<file path="src/rtl/freq_meter_pkg.sv">
// Shared definitions for the toggle period meter: sizing helpers, FSM state type, timeout multiplier.
// Latency: n/a (compile-time constants and types only).
// Backpressure: n/a.
package freq_meter_pkg;

    // The timeout fires after TIMEOUT_MULT expected periods, minus one count.
    localparam int TIMEOUT_MULT = 2;

    typedef enum logic [1:0] {
        IDLE    = 2'd0,
        ARM     = 2'd1,
        MEASURE = 2'd2
    } meter_state_t;

    // Smallest r with 2**r >= value (value >= 1).
    function automatic int ceil_log2(input int value);
        int result;
        result = 0;
        for (int i = 0; i < 31; i++) begin
            if ((1 << i) < value) begin
                result = i + 1;
            end
        end
        return result;
    endfunction

    // Expected period of the measured signal in base-clock cycles.
    function automatic int period_count(input int base_clk, input int target_freq);
        return base_clk / target_freq;
    endfunction

endpackage

</file>
<file path="src/rtl/edge_sync.sv">
// Rising-edge detector with optional two-flop synchronizer (macro SYNC_INPUT_EN).
// Latency: rise is combinational from the (synchronized) input; the synchronizer adds 2 cycles.
// Backpressure: none; rise is a single-cycle pulse that is never held.
//
// Ports: clk, reset (async active-high), sig_in (raw input), rise (one-cycle pulse).
module edge_sync (
    input  logic clk,
    input  logic reset,
    input  logic sig_in,
    output logic rise
);
    logic s;
    logic s_d;

`ifdef SYNC_INPUT_EN
    logic sync_q1;
    logic sync_q2;

    always_ff @(posedge clk or posedge reset) begin
        if (reset) begin
            sync_q1 <= 1'b0;
            sync_q2 <= 1'b0;
        end else begin
            sync_q1 <= sig_in;
            sync_q2 <= sync_q1;
        end
    end

    assign s = sync_q2;
`else
    // Only valid for sources already synchronous to clk.
    assign s = sig_in;
`endif

    always_ff @(posedge clk or posedge reset) begin
        if (reset) begin
            s_d <= 1'b0;
        end else begin
            s_d <= s;
        end
    end

    assign rise = s & ~s_d;

endmodule

</file>
<file path="src/rtl/toggle_period_meter.sv">
// Measures the period of sig_in in clk cycles, flags tolerance, lock and timeout.
// Latency: period_valid 1 cycle after the sampled rising edge (3 with SYNC_INPUT_EN defined).
// Backpressure: none; period_valid is a one-cycle pulse and must be consumed when it fires.
//
// Ports: clk, reset (async active-high), enable, sig_in; outputs period_out,
// period_valid, in_range, lock, timeout (sticky until next reported period or disable).
// Configuration macro: SYNC_INPUT_EN adds a two-flop synchronizer on sig_in.
module toggle_period_meter
    import freq_meter_pkg::*;
#(
    parameter int  BASE_CLK          = 50000000,
    parameter int  TARGET_FREQUENCY  = 100000,
    parameter int  TOLERANCE         = 2,
    parameter int  LOCK_COUNT        = 4,
    localparam int EXPECTED_PERIOD   = period_count(BASE_CLK, TARGET_FREQUENCY),
    localparam int NBITS_FOR_COUNTER = ceil_log2(TIMEOUT_MULT * EXPECTED_PERIOD)
) (
    input  logic                         clk,
    input  logic                         reset,
    input  logic                         enable,
    input  logic                         sig_in,
    output logic [NBITS_FOR_COUNTER-1:0] period_out,
    output logic                         period_valid,
    output logic                         in_range,
    output logic                         lock,
    output logic                         timeout
);
    localparam int NB     = NBITS_FOR_COUNTER;
    localparam int LOCK_W = ceil_log2(LOCK_COUNT + 1);

    localparam logic [NB-1:0]        TIMEOUT_VALUE = NB'(TIMEOUT_MULT * EXPECTED_PERIOD - 1);
    localparam logic [NB-1:0]        CNT_ONE       = NB'(1);
    localparam logic signed [NB:0]   EXP_S         = (NB + 1)'(EXPECTED_PERIOD);
    localparam logic signed [NB:0]   TOL_S         = (NB + 1)'(TOLERANCE);
    localparam logic [LOCK_W-1:0]    LOCK_MAX      = LOCK_W'(LOCK_COUNT);
    localparam logic [LOCK_W-1:0]    LOCK_ONE      = LOCK_W'(1);

    meter_state_t        state, state_nxt;
    logic [NB-1:0]       count, count_nxt;
    logic [NB-1:0]       period_nxt;
    logic                valid_nxt;
    logic                in_range_nxt;
    logic                timeout_nxt;
    logic [LOCK_W-1:0]   lock_cnt, lock_cnt_nxt;

    logic                rise;
    logic [NB-1:0]       meas_period;
    logic signed [NB:0]  period_diff;
    logic                meas_in_range;

    edge_sync u_edge_sync (
        .clk    (clk),
        .reset  (reset),
        .sig_in (sig_in),
        .rise   (rise)
    );

    // count holds (cycles since last rise - 1), so the period closed by this rise is count+1.
    // The counter never exceeds TIMEOUT_VALUE, so count+1 always fits in NB bits.
    assign meas_period   = count + CNT_ONE;
    // One extra bit keeps the signed difference from wrapping for any period value.
    assign period_diff   = $signed({1'b0, meas_period}) - EXP_S;
    assign meas_in_range = (period_diff <= TOL_S) && (period_diff >= -TOL_S);

    assign lock = (lock_cnt >= LOCK_MAX);

    always_comb begin
        state_nxt    = state;
        count_nxt    = count;
        period_nxt   = period_out;
        valid_nxt    = 1'b0;
        in_range_nxt = in_range;
        timeout_nxt  = timeout;
        lock_cnt_nxt = lock_cnt;

        if (!enable) begin
            // Disable overrides every state; a partially counted period is discarded.
            state_nxt    = IDLE;
            count_nxt    = '0;
            lock_cnt_nxt = '0;
            timeout_nxt  = 1'b0;
        end else begin
            case (state)
                IDLE: begin
                    state_nxt = ARM;
                end
                ARM: begin
                    if (rise) begin
                        count_nxt = '0;
                        state_nxt = MEASURE;
                    end
                end
                MEASURE: begin
                    if (rise) begin
                        // A rise at count==TIMEOUT_VALUE lands here too: the rise wins.
                        period_nxt   = meas_period;
                        count_nxt    = '0;
                        valid_nxt    = 1'b1;
                        in_range_nxt = meas_in_range;
                        timeout_nxt  = 1'b0;
                        if (meas_in_range) begin
                            if (lock_cnt < LOCK_MAX) begin
                                lock_cnt_nxt = lock_cnt + LOCK_ONE;
                            end
                        end else begin
                            lock_cnt_nxt = '0;
                        end
                    end else if (count == TIMEOUT_VALUE) begin
                        timeout_nxt  = 1'b1;
                        lock_cnt_nxt = '0;
                        state_nxt    = ARM;
                    end else begin
                        count_nxt = count + CNT_ONE;
                    end
                end
                default: begin
                    state_nxt = IDLE;
                end
            endcase
        end
    end

    always_ff @(posedge clk or posedge reset) begin
        if (reset) begin
            state        <= IDLE;
            count        <= '0;
            period_out   <= '0;
            period_valid <= 1'b0;
            in_range     <= 1'b0;
            timeout      <= 1'b0;
            lock_cnt     <= '0;
        end else begin
            state        <= state_nxt;
            count        <= count_nxt;
            period_out   <= period_nxt;
            period_valid <= valid_nxt;
            in_range     <= in_range_nxt;
            timeout      <= timeout_nxt;
            lock_cnt     <= lock_cnt_nxt;
        end
    end

endmodule

</file>
<file path="config.mk">
export PLATFORM = asap7
export DESIGN_NAME = toggle_period_meter
export DESIGN_NICKNAME = d
export VERILOG_FILES = /design/src/rtl/freq_meter_pkg.sv /design/src/rtl/edge_sync.sv /design/src/rtl/toggle_period_meter.sv
export SDC_FILE = /design/constraint.sdc
export NUM_CORES = 1
export LEC_CHECK = 0
export BUFFER_PORTS_ARGS = -buffer_cell BUFx2_ASAP7_75t_R
export CAP_MARGIN = 15
export CORE_UTILIZATION = 45
export CORNER = WC
export CTS_CLUSTER_SIZE = 40
export DETAILED_ROUTE_END_ITERATION = 8
export HOLD_SLACK_MARGIN = 5.0
export PLACE_DENSITY = 0.67
export SLEW_MARGIN = 30
export SYNTH_ARGS = -nofsm -noshare
export SYNTH_HDL_FRONTEND = slang
export SYNTH_SLANG_ARGS = --single-unit
</file>
<file path="constraint.sdc">
# times in ps, capacitances in fF
create_clock -name clk -period 1362 [get_ports clk]
set_clock_uncertainty 5 [all_clocks]
set_input_delay 204.3 -clock clk [delete_from_list [all_inputs] [get_ports clk]]
set_output_delay 204.3 -clock clk [all_outputs]
set_load 1 [all_outputs]
</file>
==> results.md, run 1 <==
- The average cell area after synthesis is 0.1319 um^2.
- Counting every instance in the synthesized netlist gives between 150 and 200.
- The clock input transition at the sequential cells of the worst setup and hold paths is 39 ps.
- The number of design rule violations left after detail routing is 0.
- The detailed router finished its first iteration with 42 violations.
- After clock tree synthesis, the repair step resized 0 gates.
- The run finished with clean final reports.
- The total routing usage reported by global routing is 0.06454.
- The worst pin sits at a relative slew slack of 0.4140.
- After detailed routing, the total wire length is 431 um.
- The highest fanout seen on the critical path is 13.
- The critical path required time is 1423 ps.
- The number of sinks handled by clock tree synthesis is 29.
- The overall die width is 9.598 um.
- The maximum ir drop on the vdd rail is just over 300 uV.
- Routability-driven placement finished with a final weighted congestion of between 0.5 and 0.6.
- The path with the worst hold slack has its endpoint at lock_cnt[1]$_DFFE_PP0P_.
- The total placed instance area is about 29 um^2.
- On the critical path, the stage with the largest delay is an instance of AO32x1.
- Hold timing on the final database bottoms out at a slack of 86.59 ps.
- TritonCTS built the clock tree.
- The post-DP HPWL is approximately 330 um.
- The depth of the worst register-to-register path is 5.
- After global routing the overflow that remains totals 0.
- The number of different library cells used by synthesis comes to 30.
- The final critical path time including I/O delays and setup is 559.7 ps.
- The leakage power is slightly above 0.3 uW.
- The total buffers and inverters traversed by the critical path is 1.
- The starting utilization of the core area is 0.4714.
- The count of final max-slew check failures is 0.
- The library cells used most frequently in the layout, excluding fill and tap cells, are INVx1, DFFASRHQNx1, TIEHIx1.
- The largest net degree at the start of global routing is 30.
- The number of global-route vias before repair is between 1500 and 2000.
- The worst-case clock buffer depth is 2.
- Once the clock tree was built, the setup fixing pass inserted 0 buffers.
- The summed instance area of the synthesized netlist is between 20 and 30 um^2.
- The height of the chip is around 9.6 um.
- The utilization of the core after routing is 0.5315.
- Across all register-to-register paths, the minimum setup slack is roughly 800 ps.
- Buffers placed on the I/O ports in this run total 17.
- The I/O pin count is 18.
- Setup violations remaining at the end of the flow were counted as 0.
- The number of flip-flops and latches in the synthesized netlist is 29.
- The setup TNS is 0 ps.
- The number of clock buffers added by TritonCTS is 5.
- The number of nets in the layout is roughly 240.
- The first TritonRoute pass finished after 3 iterations.
- The transition time of the tightest slew-check pin is approximately 190 ps.
- After synthesis, the cell types taking the most area are DFFASRHQNx1, AO21x1, INVx1.
- The arrival time of the worst setup path is roughly 620 ps.
- The biggest cell delay along the critical path is 122 ps.
- Among cell families on the critical path, the largest total delay comes from simple AND/OR/NAND/NOR gates.
- The core region is ~55 um^2.
- The root buffer cell chosen for the clock tree is BUFx2.
- The layout cell share with drive strength beyond 1 is 0.2255.
- The post-placement worst setup slack is between 700 and 800 ps.
- The post-route cell area is about 30 um^2.
- The achievable frequency is approximately 1.8 GHz.
- For this design the ratio of total power to cell area is about 1000 nW/um^2.
- The floorplan has 27 rows.
- After detailed routing, the number of vias per cell comes to between 6 and 7.
- The remaining antenna violation count is 0.
- The category of the worst setup path launch point is an input pin.
- The count of endpoints failing hold in the final timing report is 0.
- The post-route clock period utilization is 0.4110.
- The worst flop-to-flop path startpoint is count[0]$_DFFE_PP0P_.
- The synthesis-to-finish area growth is 12.74%.
- STA classifies the critical path endpoint as a flip-flop.
- The worst hold path begins at lock_cnt[1]$_DFFE_PP0P_.
- In this run the critical register-to-register path is captured at period_out[8]$_DFFE_PP0P_.
- The cell type contributing the most total cell area after synthesis is DFFASRHQNx1.
- Traced cell by cell, the critical path runs through BUFx2 -> NAND2x1 -> AND4x1 -> AO32x1 -> NOR2x1 -> AND3x1 -> AO21x1.
- The classification of the worst setup path is in -> reg.
- The cts-stage hold buffer count is 0.
- The tool flagged a number of max-cap violations equal to 0.
- The H-tree was split into 2 levels.
- The min-delay analysis places its worst path in the category reg -> reg.
- The share of Yosys cell area claimed by the top area cell type is 0.4231.
- The area enclosed by the die boundary is ~92 um^2.
- The worst setup slack after layout is about 800 ps.
- Across all layers, the routed design uses about 1800 vias.
- Dividing the detail-routed wire length by the instance count gives ~1.5 um.
- The first global-routing pass estimated around 750 um of wire.
- Setup repair after global routing left no endpoint under its margin.
- The share of the Yosys chip area taken by registers is 0.4231.
- The instance count along the most critical hold path is 1.
- The total inserted antenna cells is 0.
- The number of warnings reported in the yosys synthesis log is 1.
- The clock latency on the worst-skew pair is between 70 and 80 ps.
-- final cells by class --
type | count | area (um^2)
fillers | 303 | 25.82
flip-flops and latches | 29 | 10.99
well taps | 54 | 1.575
tie cells | 29 | 1.268
multi-input cells | 123 | 12.28
inverters | 30 | 1.327
repair buffers | 17 | 1.239
clock buffers | 7 | 0.6124
-- stage by stage --
| step | total power (uW) | instances |
|---|---|---|
| 2_1_floorplan | 17.39 | 225 |
| 5_1_grt | 30.84 | 289 |
| 3_5_place_dp | 18.40 | 282 |
| 6_report | 29.61 | 289 |
| 3_3_place_gp | 18.37 | 282 |
| 4_1_cts | 29.97 | 289 |
-- layer usage --
metal	global-route usage	vias to the layer above	wire, um
M1	-	698	-
M2	0.1505	1014	177
M3	0.1214	87	203
M4	0.02464	14	38
M5	0.02049	0	12
M6	0	0	0
M7	0	-	0
-- cells in the mapped netlist --
cell type / instances
DFFASRHQNx1: 29
NOR2x1: 8
OA211x2: 1
NAND3x1: 2
OR4x1: 1
XOR2x2: 1
AND4x1: 1
AOI21x1: 1
AND3x1: 10
AO221x1: 2
BUFx3: 2
OAI21x1: 9
NOR3x1: 2
BUFx6f: 3
OA21x2: 12
BUFx2: 7
OR5x1: 2
OR3x1: 7
OR2x2: 7
XNOR2x1: 1
AO22x1: 5
AND5x1: 1
AO21x1: 27
AOI22x1: 1
TIEHIx1: 1
AND2x2: 7
INVx1: 30
NAND2x1: 13
BUFx4f: 2
AO32x1: 2
-- worst reg2reg max path, stage delays in order (launching register included) --
cell and delay [ps]:
DFFASRHQNx1 154, OR5x1 134, OR3x1 82, OR2x2 56, XOR2x2 54, AO21x1 28
-- sequential cells by signal (all words and copies together) (netlist names) --
| signal | flops |
|---|---|
| u_edge_sync.s_d | 1 |
| count | 10 |
| in_range | 1 |
| period_out | 10 |
| period_valid | 1 |
| lock_cnt | 3 |
| state | 2 |
| timeout | 1 |
-- worst max path at each step --
stage	startpoint	slack (ps)	end	cells after the start
finish	sig_in	802	count[3]$_DFFE_PP0P_	7
global route	sig_in	792	count[3]$_DFFE_PP0P_	7
CTS	sig_in	808	count[1]$_DFFE_PP0P_	7
detailed placement	sig_in	726	count[3]$_DFFE_PP0P_	7
global placement	sig_in	741	count[1]$_DFFE_PP0P_	7
floorplan	sig_in	858	count[2]$_DFFE_PP0P_	6
-- power by group --
group          leakage [uW]  internal (uW)  switching, uW
clock network       0.00896           5.40           6.22
registers            0.0554           12.7          0.432
logic                 0.242           1.97           2.59
total                 0.307           20.1           9.24
-- kinds of logic (layout without fill, tap and decap cells) --
group,Yosys count,count (layout),synth area share
other,1,29,0.001684
AO/OA/AOI/OAI,60,60,0.2385
AND/OR/NAND/NOR,61,61,0.2211
flip-flops,29,29,0.4231
XOR/XNOR,2,2,0.01291
buffers and inverters,44,54,0.1027
Note: power is estimated with default switching activity, not from simulation.
==> inputs of run 2 (changes only) <==
clock period = 520 ps   (was 1362 ps; I/O delays follow)
==> results.md, run 2 (synthesis results as in run 1) <==
- The highest fanout seen on the critical path is 7 (was 13).
- The worst-case clock buffer depth is 2 (unchanged).
- The global-route wire length before repair came to 744 um (was 754 um).
- The total inserted antenna cells was 0 (unchanged).
- The share of total power in sequential cells is 0.387 (was 0.445).
- The total routing usage reported by global routing is 0.06511 (was 0.06454).
- The combinational cell fraction of total power was 0.143 (was 0.162).
- The number of filler cells placed in the layout is 317 (was 303).
- The initial detailed-routing violation count came to 34 (was 42).
- The critical path endpoint category is a flip-flop (unchanged).
- The worst slew margin relative to its limit is 0.4131 (was 0.4140).
- Derived from the worst setup path, the maximum achievable clock frequency is between 2 and 2.5 GHz.
- The post-DP HPWL came to 351.8 um (was 325.4 um).
- The number of detailed-routing iterations run before antenna repair is 3 (unchanged).
- The largest net degree at the start of global routing is 30 (unchanged).
- The most frequent standard cell in the layout excluding fill and tap cells is BUFx2.
- The total power draw is 88.75 uW (was 29.61 uW).
- The core footprint is 55.11 um^2 (unchanged).
- The critical path required time is 556 ps (was 1423 ps).
- The library cell contributing the largest single delay on the critical path is DFFASRHQNx1 (was AO32x1).
- The buffer count from post-CTS setup fixing came to 0 (unchanged).
- The worst flop-to-flop path startpoint is count[1]$_DFFE_PP0P_ (was count[0]$_DFFE_PP0P_).
- The highest metal layer with signal wires is M5 (unchanged).
- The H-tree depth is 2 (unchanged).
- The worst min-delay path category is in -> reg (was reg -> reg).
- The layout cell share with drive strength beyond 1 is 0.2778 (was 0.2255).
- The leftover overflow at the end of global routing is 0 (unchanged).
- The number of nets in the layout was 255 (was 239).
- The clock latency on the worst-skew pair is 74 ps (was 72 ps).
- The number of instances in the placed design was 297 (was 282).
- The category of the worst setup path launch point is a flip-flop (was input pin).
- The I/O pin count is 18 (unchanged).
- The utilization of the core after routing is 0.5582 (was 0.5315).
- The TritonCTS clock tree is built (unchanged).
- The startpoint of the most critical hold path is sig_in (was lock_cnt[1]$_DFFE_PP0P_).
- The number of global-route vias before repair is 1640 (was 1672).
- The start point of the critical path is count[1]$_DFFE_PP0P_ (was sig_in).
- The worst path needs roughly 470 ps of the cycle, external delays included.
- The area enclosed by the die boundary is 92.12 um^2 (unchanged).
- The number of design rule violations left after detail routing was 0 (unchanged).
- The routability congestion estimate from global placement came to 0.5306 (was 0.5066).
- The biggest cell delay along the critical path is 133 ps (was 122 ps).
- The synthesis-to-finish area growth is 18.40% (was 12.74%).
- The routed wire length is 454 um (was 431 um).
- The clock network power share is 0.470 (was 0.393).
- The reported net switching power is 25.79 uW (was 9.244 uW).
- The count of final max-slew check failures is 0 (unchanged).
- The arrival time of the worst setup path is 505 ps (was 621 ps).
- Commonest cells after routing, fill and taps aside: BUFx2, INVx1, DFFASRHQNx1, TIEHIx1, AO21x1 (was INVx1, DFFASRHQNx1, TIEHIx1).
- The post-placement worst setup slack is 56.64 ps (was 725.8 ps).
- The remaining antenna violation count was 0 (unchanged).
- Setup repair after global routing missed its margin: false (unchanged).
- Registers with the most flip-flops: count: 10 flops, period_out: 10 flops, lock_cnt: 3 flops (unchanged).
- The non-filler instance count after layout is 306 (was 289).
- The height of the chip is 9.598 um (unchanged).
- The wire length the detailed router placed on M2 was 181 um (was 177 um).
- The via-per-instance ratio was 6.114 (was 6.273).
- The number of core rows is 27 (unchanged).
- The worst setup slack after layout is 50.50 ps (was 802.3 ps).
- The sum of M4 wire segment lengths after detailed routing is 36 um (was 38 um).
- The power per cell area is 2885 nW/um^2 (was 1011 nW/um^2).
- The number of sinks handled by clock tree synthesis was 29 (unchanged).
- The number of failing setup endpoints in the final timing report came to 0 (unchanged).
- The number of I/O port buffers is 17 (unchanged).
- The total length of routed M3 wires is 221 um (was 203 um).
- The clock root buffer is BUFx2 (unchanged).
- The clock input transition at the sequential cells of the worst setup and hold paths is 43 ps (was 39 ps).
- Status: finished, final reports clean (unchanged).
- The transition time of the tightest slew-check pin is 187.8 ps (was 187.5 ps).
- The count of endpoints failing hold in the final timing report came to 0 (unchanged).
- The number of violations of the max-capacitance limit was 0 (unchanged).
- Of the available clock period, the critical path in the final layout requires 0.9029.
- The count of vias placed by the detailed router is 1871 (was 1813).
- The internal power is 62.63 uW (was 20.06 uW).
- The classification of the worst setup path is reg -> reg (was in -> reg).
- The maximum ir drop on the vdd rail is 839.2 uV (was 308.2 uV).
- The switching part of the total power came to 0.2905 (was 0.3122).
- The overall die width is 9.598 um (unchanged).
- The leakage power is 0.3388 uW (was 0.3067 uW).
- The setup TNS is 0 ps (unchanged).
- The starting utilization of the core area is 0.4714 (unchanged).
- CP Cell Sequence: OR5x1 -> OR3x1 -> XNOR2x1 -> NAND3x1 -> AO221x1 -> OAI21x1 (was BUFx2 -> NAND2x1 -> AND4x1 -> AO32x1 -> NOR2x1 -> AND3x1 -> AO21x1).
- The number of buffers created by CTS was 5 (unchanged).
- The wire length per cell is 1.484 um (was 1.491 um).
==> run 2: final cells by class <==
class	instances	area (um^2)	area share
multi-input combinational	123	12.28	0.3991
tie	29	1.268	0.04123
inverter	30	1.327	0.04313
clock buffer	8	0.9185	0.02986
timing repair buffer	33	2.406	0.07820
sequential	29	10.99	0.3573
tap	54	1.575	0.05118
==> run 2: routing by layer <==
layer,vias up,track usage
M7,-,0
M6,0,0
M2,1043,0.1498
M1,731,-
M5,0,0.02049
M3,80,0.1257
M4,17,0.02327
==> run 2: final timing paths <==
path	end	slack [ps]	depth (start not counted)
max	lock_cnt[0]$_DFFE_PP0P_	50	6
min	u_edge_sync.s_d$_DFF_PP0_	23	2
min in group asynchronous	in_range$_DFFE_PP0P_	37	2
max reg2reg	lock_cnt[0]$_DFFE_PP0P_	50	6
min reg2reg	lock_cnt[1]$_DFFE_PP0P_	90	1
max in group asynchronous	count[7]$_DFFE_PP0P_	425	2
==> run 2: through the flow <==
step                      cell area, um^2  hold slack [ps]
after floorplan                     27.21            54.14
after global placement              29.77            82.97
after detailed placement            29.77            83.07
after CTS                           30.76            19.87
after global routing                30.76            15.27
final                               30.76            23.39
==> run 2: critical path, delay by kind of cell (launching register included) <==
family / cells / cell delay (ps)
XOR/XNOR: 1 / 35
AO/OA/AOI/OAI: 2 / 70
flip-flops: 1 / 133
AND/OR/NAND/NOR: 3 / 194
==> run 2: what timing repair did <==
item / 4_1_cts / 5_1_grt
gates resized for setup: 0 / 0
endpoints found under the hold margin: 1 / 0
hold buffers: 1 / 0
==> run 2: power groups by stage <==
stage	Clock [uW]	Combinational, uW	Sequential (uW)
floorplan	0	9.94	35.1
CTS	42.2	12.8	34.3
global placement	0	12.5	35.3
finish	41.7	12.7	34.3
global route	44.2	13.6	34.4
detailed placement	0	12.6	35.4
==> inputs of run 3 (changes only) <==
BUFFER_PORTS_ARGS = default   (was -buffer_cell BUFx2_ASAP7_75t_R)
DONT_BUFFER_PORTS = 1   (was default)
PLACE_DENSITY = 0.64   (was 0.67)
==> results.md, run 3 (synthesis results as in run 1) <==
- The total routing usage reported by global routing is 0.06107 (was 0.06511).
- The total length of routed M3 wires is 197 um (was 221 um).
- The synthesis-to-finish area growth is 14.25% (was 18.40%).
- The number of design rule violations left after detail routing is 0 (unchanged).
- The power per cell area was 2824 nW/um^2 (was 2885 nW/um^2).
- The critical path required time was 554 ps (was 556 ps).
- The wire length the detailed router placed on M2 is 180 um (was 181 um).
- The sum of M4 wire segment lengths after detailed routing was 34 um (was 36 um).
- The core footprint is 55.11 um^2 (unchanged).
- The wire length per cell is 1.462 um (was 1.484 um).
- The number of I/O port buffers is 0 (was 17).
- The I/O pin count is 18 (unchanged).
- The number of failing setup endpoints in the final timing report is 0 (unchanged).
- The clock input transition at the sequential cells of the worst setup and hold paths was 42 ps (was 43 ps).
- The number of buffers created by CTS came to 5 (unchanged).
- Commonest cells after routing, fill and taps aside: INVx1, DFFASRHQNx1, TIEHIx1 (was BUFx2, INVx1, DFFASRHQNx1, TIEHIx1, AO21x1).
- The number of nets in the layout was 241 (was 255).
- The leftover overflow at the end of global routing was 0 (unchanged).
- The total inserted antenna cells is 0 (unchanged).
- The area enclosed by the die boundary is 92.12 um^2 (unchanged).
- The global-route wire length before repair is 697 um (was 744 um).
- The classification of the worst setup path is reg -> reg (unchanged).
- The number of core rows is 27 (unchanged).
- The worst-case clock buffer depth was 2 (unchanged).
- Status: finished, final reports clean (unchanged).
- Setup repair after global routing missed its margin: false (unchanged).
- The setup TNS is 0 ps (unchanged).
- The worst slew margin relative to its limit came to 0.4167 (was 0.4131).
- The initial detailed-routing violation count is 28 (was 34).
- The arrival time of the worst setup path was 518 ps (was 505 ps).
- The TritonCTS clock tree is built (unchanged).
- The overall die width is 9.598 um (unchanged).
- The clock latency on the worst-skew pair is 73 ps (was 74 ps).
- The post-DP HPWL is 332.2 um (was 351.8 um).
- The count of final max-slew check failures came to 0 (unchanged).
- The non-filler instance count after layout is 292 (was 306).
- The post-route clock period utilization came to 0.9311 (was 0.9029).
- The remaining antenna violation count came to 0 (unchanged).
- The height of the chip was 9.598 um (unchanged).
- The count of vias placed by the detailed router was 1777 (was 1871).
- The starting utilization of the core area is 0.4714 (unchanged).
- The number of detailed-routing iterations run before antenna repair is 2 (was 3).
- The layout cell share with drive strength beyond 1 is 0.2353 (was 0.2778).
- The number of violations of the max-capacitance limit is 0 (unchanged).
- The worst min-delay path category is in -> async (was in -> reg).
- The number of global-route vias before repair is 1531 (was 1640).
- The critical path endpoint category is a flip-flop (unchanged).
- The number of instances in the placed design was 281 (was 297).
- Registers with the most flip-flops: count: 10 flops, period_out: 10 flops, lock_cnt: 3 flops (unchanged).
- The transition time of the tightest slew-check pin is 186.7 ps (was 187.8 ps).
- The clock root buffer is BUFx2 (unchanged).
- The category of the worst setup path launch point is a flip-flop (unchanged).
- The post-route cell area is 29.68 um^2 (was 30.76 um^2).
- The routability congestion estimate from global placement came to 0.5582 (was 0.5306).
- The buffer count from post-CTS setup fixing was 0 (unchanged).
- The largest net degree at the start of global routing is 30 (unchanged).
- The total placed instance area is 28.62 um^2 (was 29.77 um^2).
- The highest fanout seen on the critical path was 8 (was 7).
- The H-tree depth is 2 (unchanged).
- The routed wire length is 427 um (was 454 um).
- The number of sinks handled by clock tree synthesis is 29 (unchanged).
- The final critical path time including I/O delays and setup is 484.1 ps (was 469.5 ps).
- The via-per-instance ratio is 6.086 (was 6.114).
- The maximum ir drop on the vdd rail is 807.7 uV (was 839.2 uV).
- The achievable frequency is 2.065 GHz (was 2.130 GHz).
- The leakage power came to 0.3118 uW (was 0.3388 uW).
- The count of endpoints failing hold in the final timing report came to 0 (unchanged).
[run 3: worst max-delay path: stages (launching register included)]
cell	delay, ps
DFFASRHQNx1	131
OR5x1	114
BUFx2	56
OA21x2	40
AO21x1	37
AO221x1	53
OAI21x1	13
[run 3: worst paths after layout]
| kind | end | slack, ps | startpoint | cells past startpoint |
|---|---|---|---|---|
| worst min register to register | lock_cnt[1]$_DFFE_PP0P_ | 88 | lock_cnt[1]$_DFFE_PP0P_ | 1 |
| worst max-delay path | lock_cnt[0]$_DFFE_PP0P_ | 36 | count[1]$_DFFE_PP0P_ | 6 |
| worst min-delay path | lock_cnt[2]$_DFFE_PP0P_ | 10 | reset | 1 |
| max in group asynchronous | period_out[4]$_DFFE_PP0P_ | 453 | reset | 1 |
| worst max register to register | lock_cnt[0]$_DFFE_PP0P_ | 36 | count[1]$_DFFE_PP0P_ | 6 |
| min in group clk | u_edge_sync.s_d$_DFF_PP0_ | 20 | sig_in | 2 |
[run 3: metrics by stage]
stage	setup WS [ps]	util	total power, uW	hold slack [ps]
floorplan	55.79	-	45.06	54.14
global placement	51.33	0.5193	45.91	54.27
detailed placement	47.81	0.5193	45.96	54.30
CTS	38.97	0.5386	84.72	9.778
global route	26.17	0.5386	87.03	10.53
finish	35.85	0.5386	83.84	10.41
[run 3: metal layers]
metal	GRT usage	part of all wire
M3	0.1127	0.46
M6	0	0
M2	0.1425	0.42
M5	0.02287	0.033
M7	0	0
M4	0.02281	0.080
[run 3: area by class of cell]
type / count / area (um^2)
fillers: 311 / 25.43
multi-input cells: 123 / 12.28
flip-flops and latches: 29 / 10.99
well taps: 54 / 1.575
repair buffers: 19 / 1.400
inverters: 30 / 1.327
tie cells: 29 / 1.268
clock buffers: 8 / 0.8456
[run 3: timing repair]
action                                 in CTS  in global routing
endpoints found under the hold margin       3                  0
hold buffers                                3                  0
resized for setup                           0                  0
[run 3: power breakdown]
group          switching, uW  internal (uW)  total (uW)
clock network           17.0           21.6        38.6
logic                   6.51           4.18        10.9
registers               1.01           33.2        34.3
total                   24.5           59.0        83.8
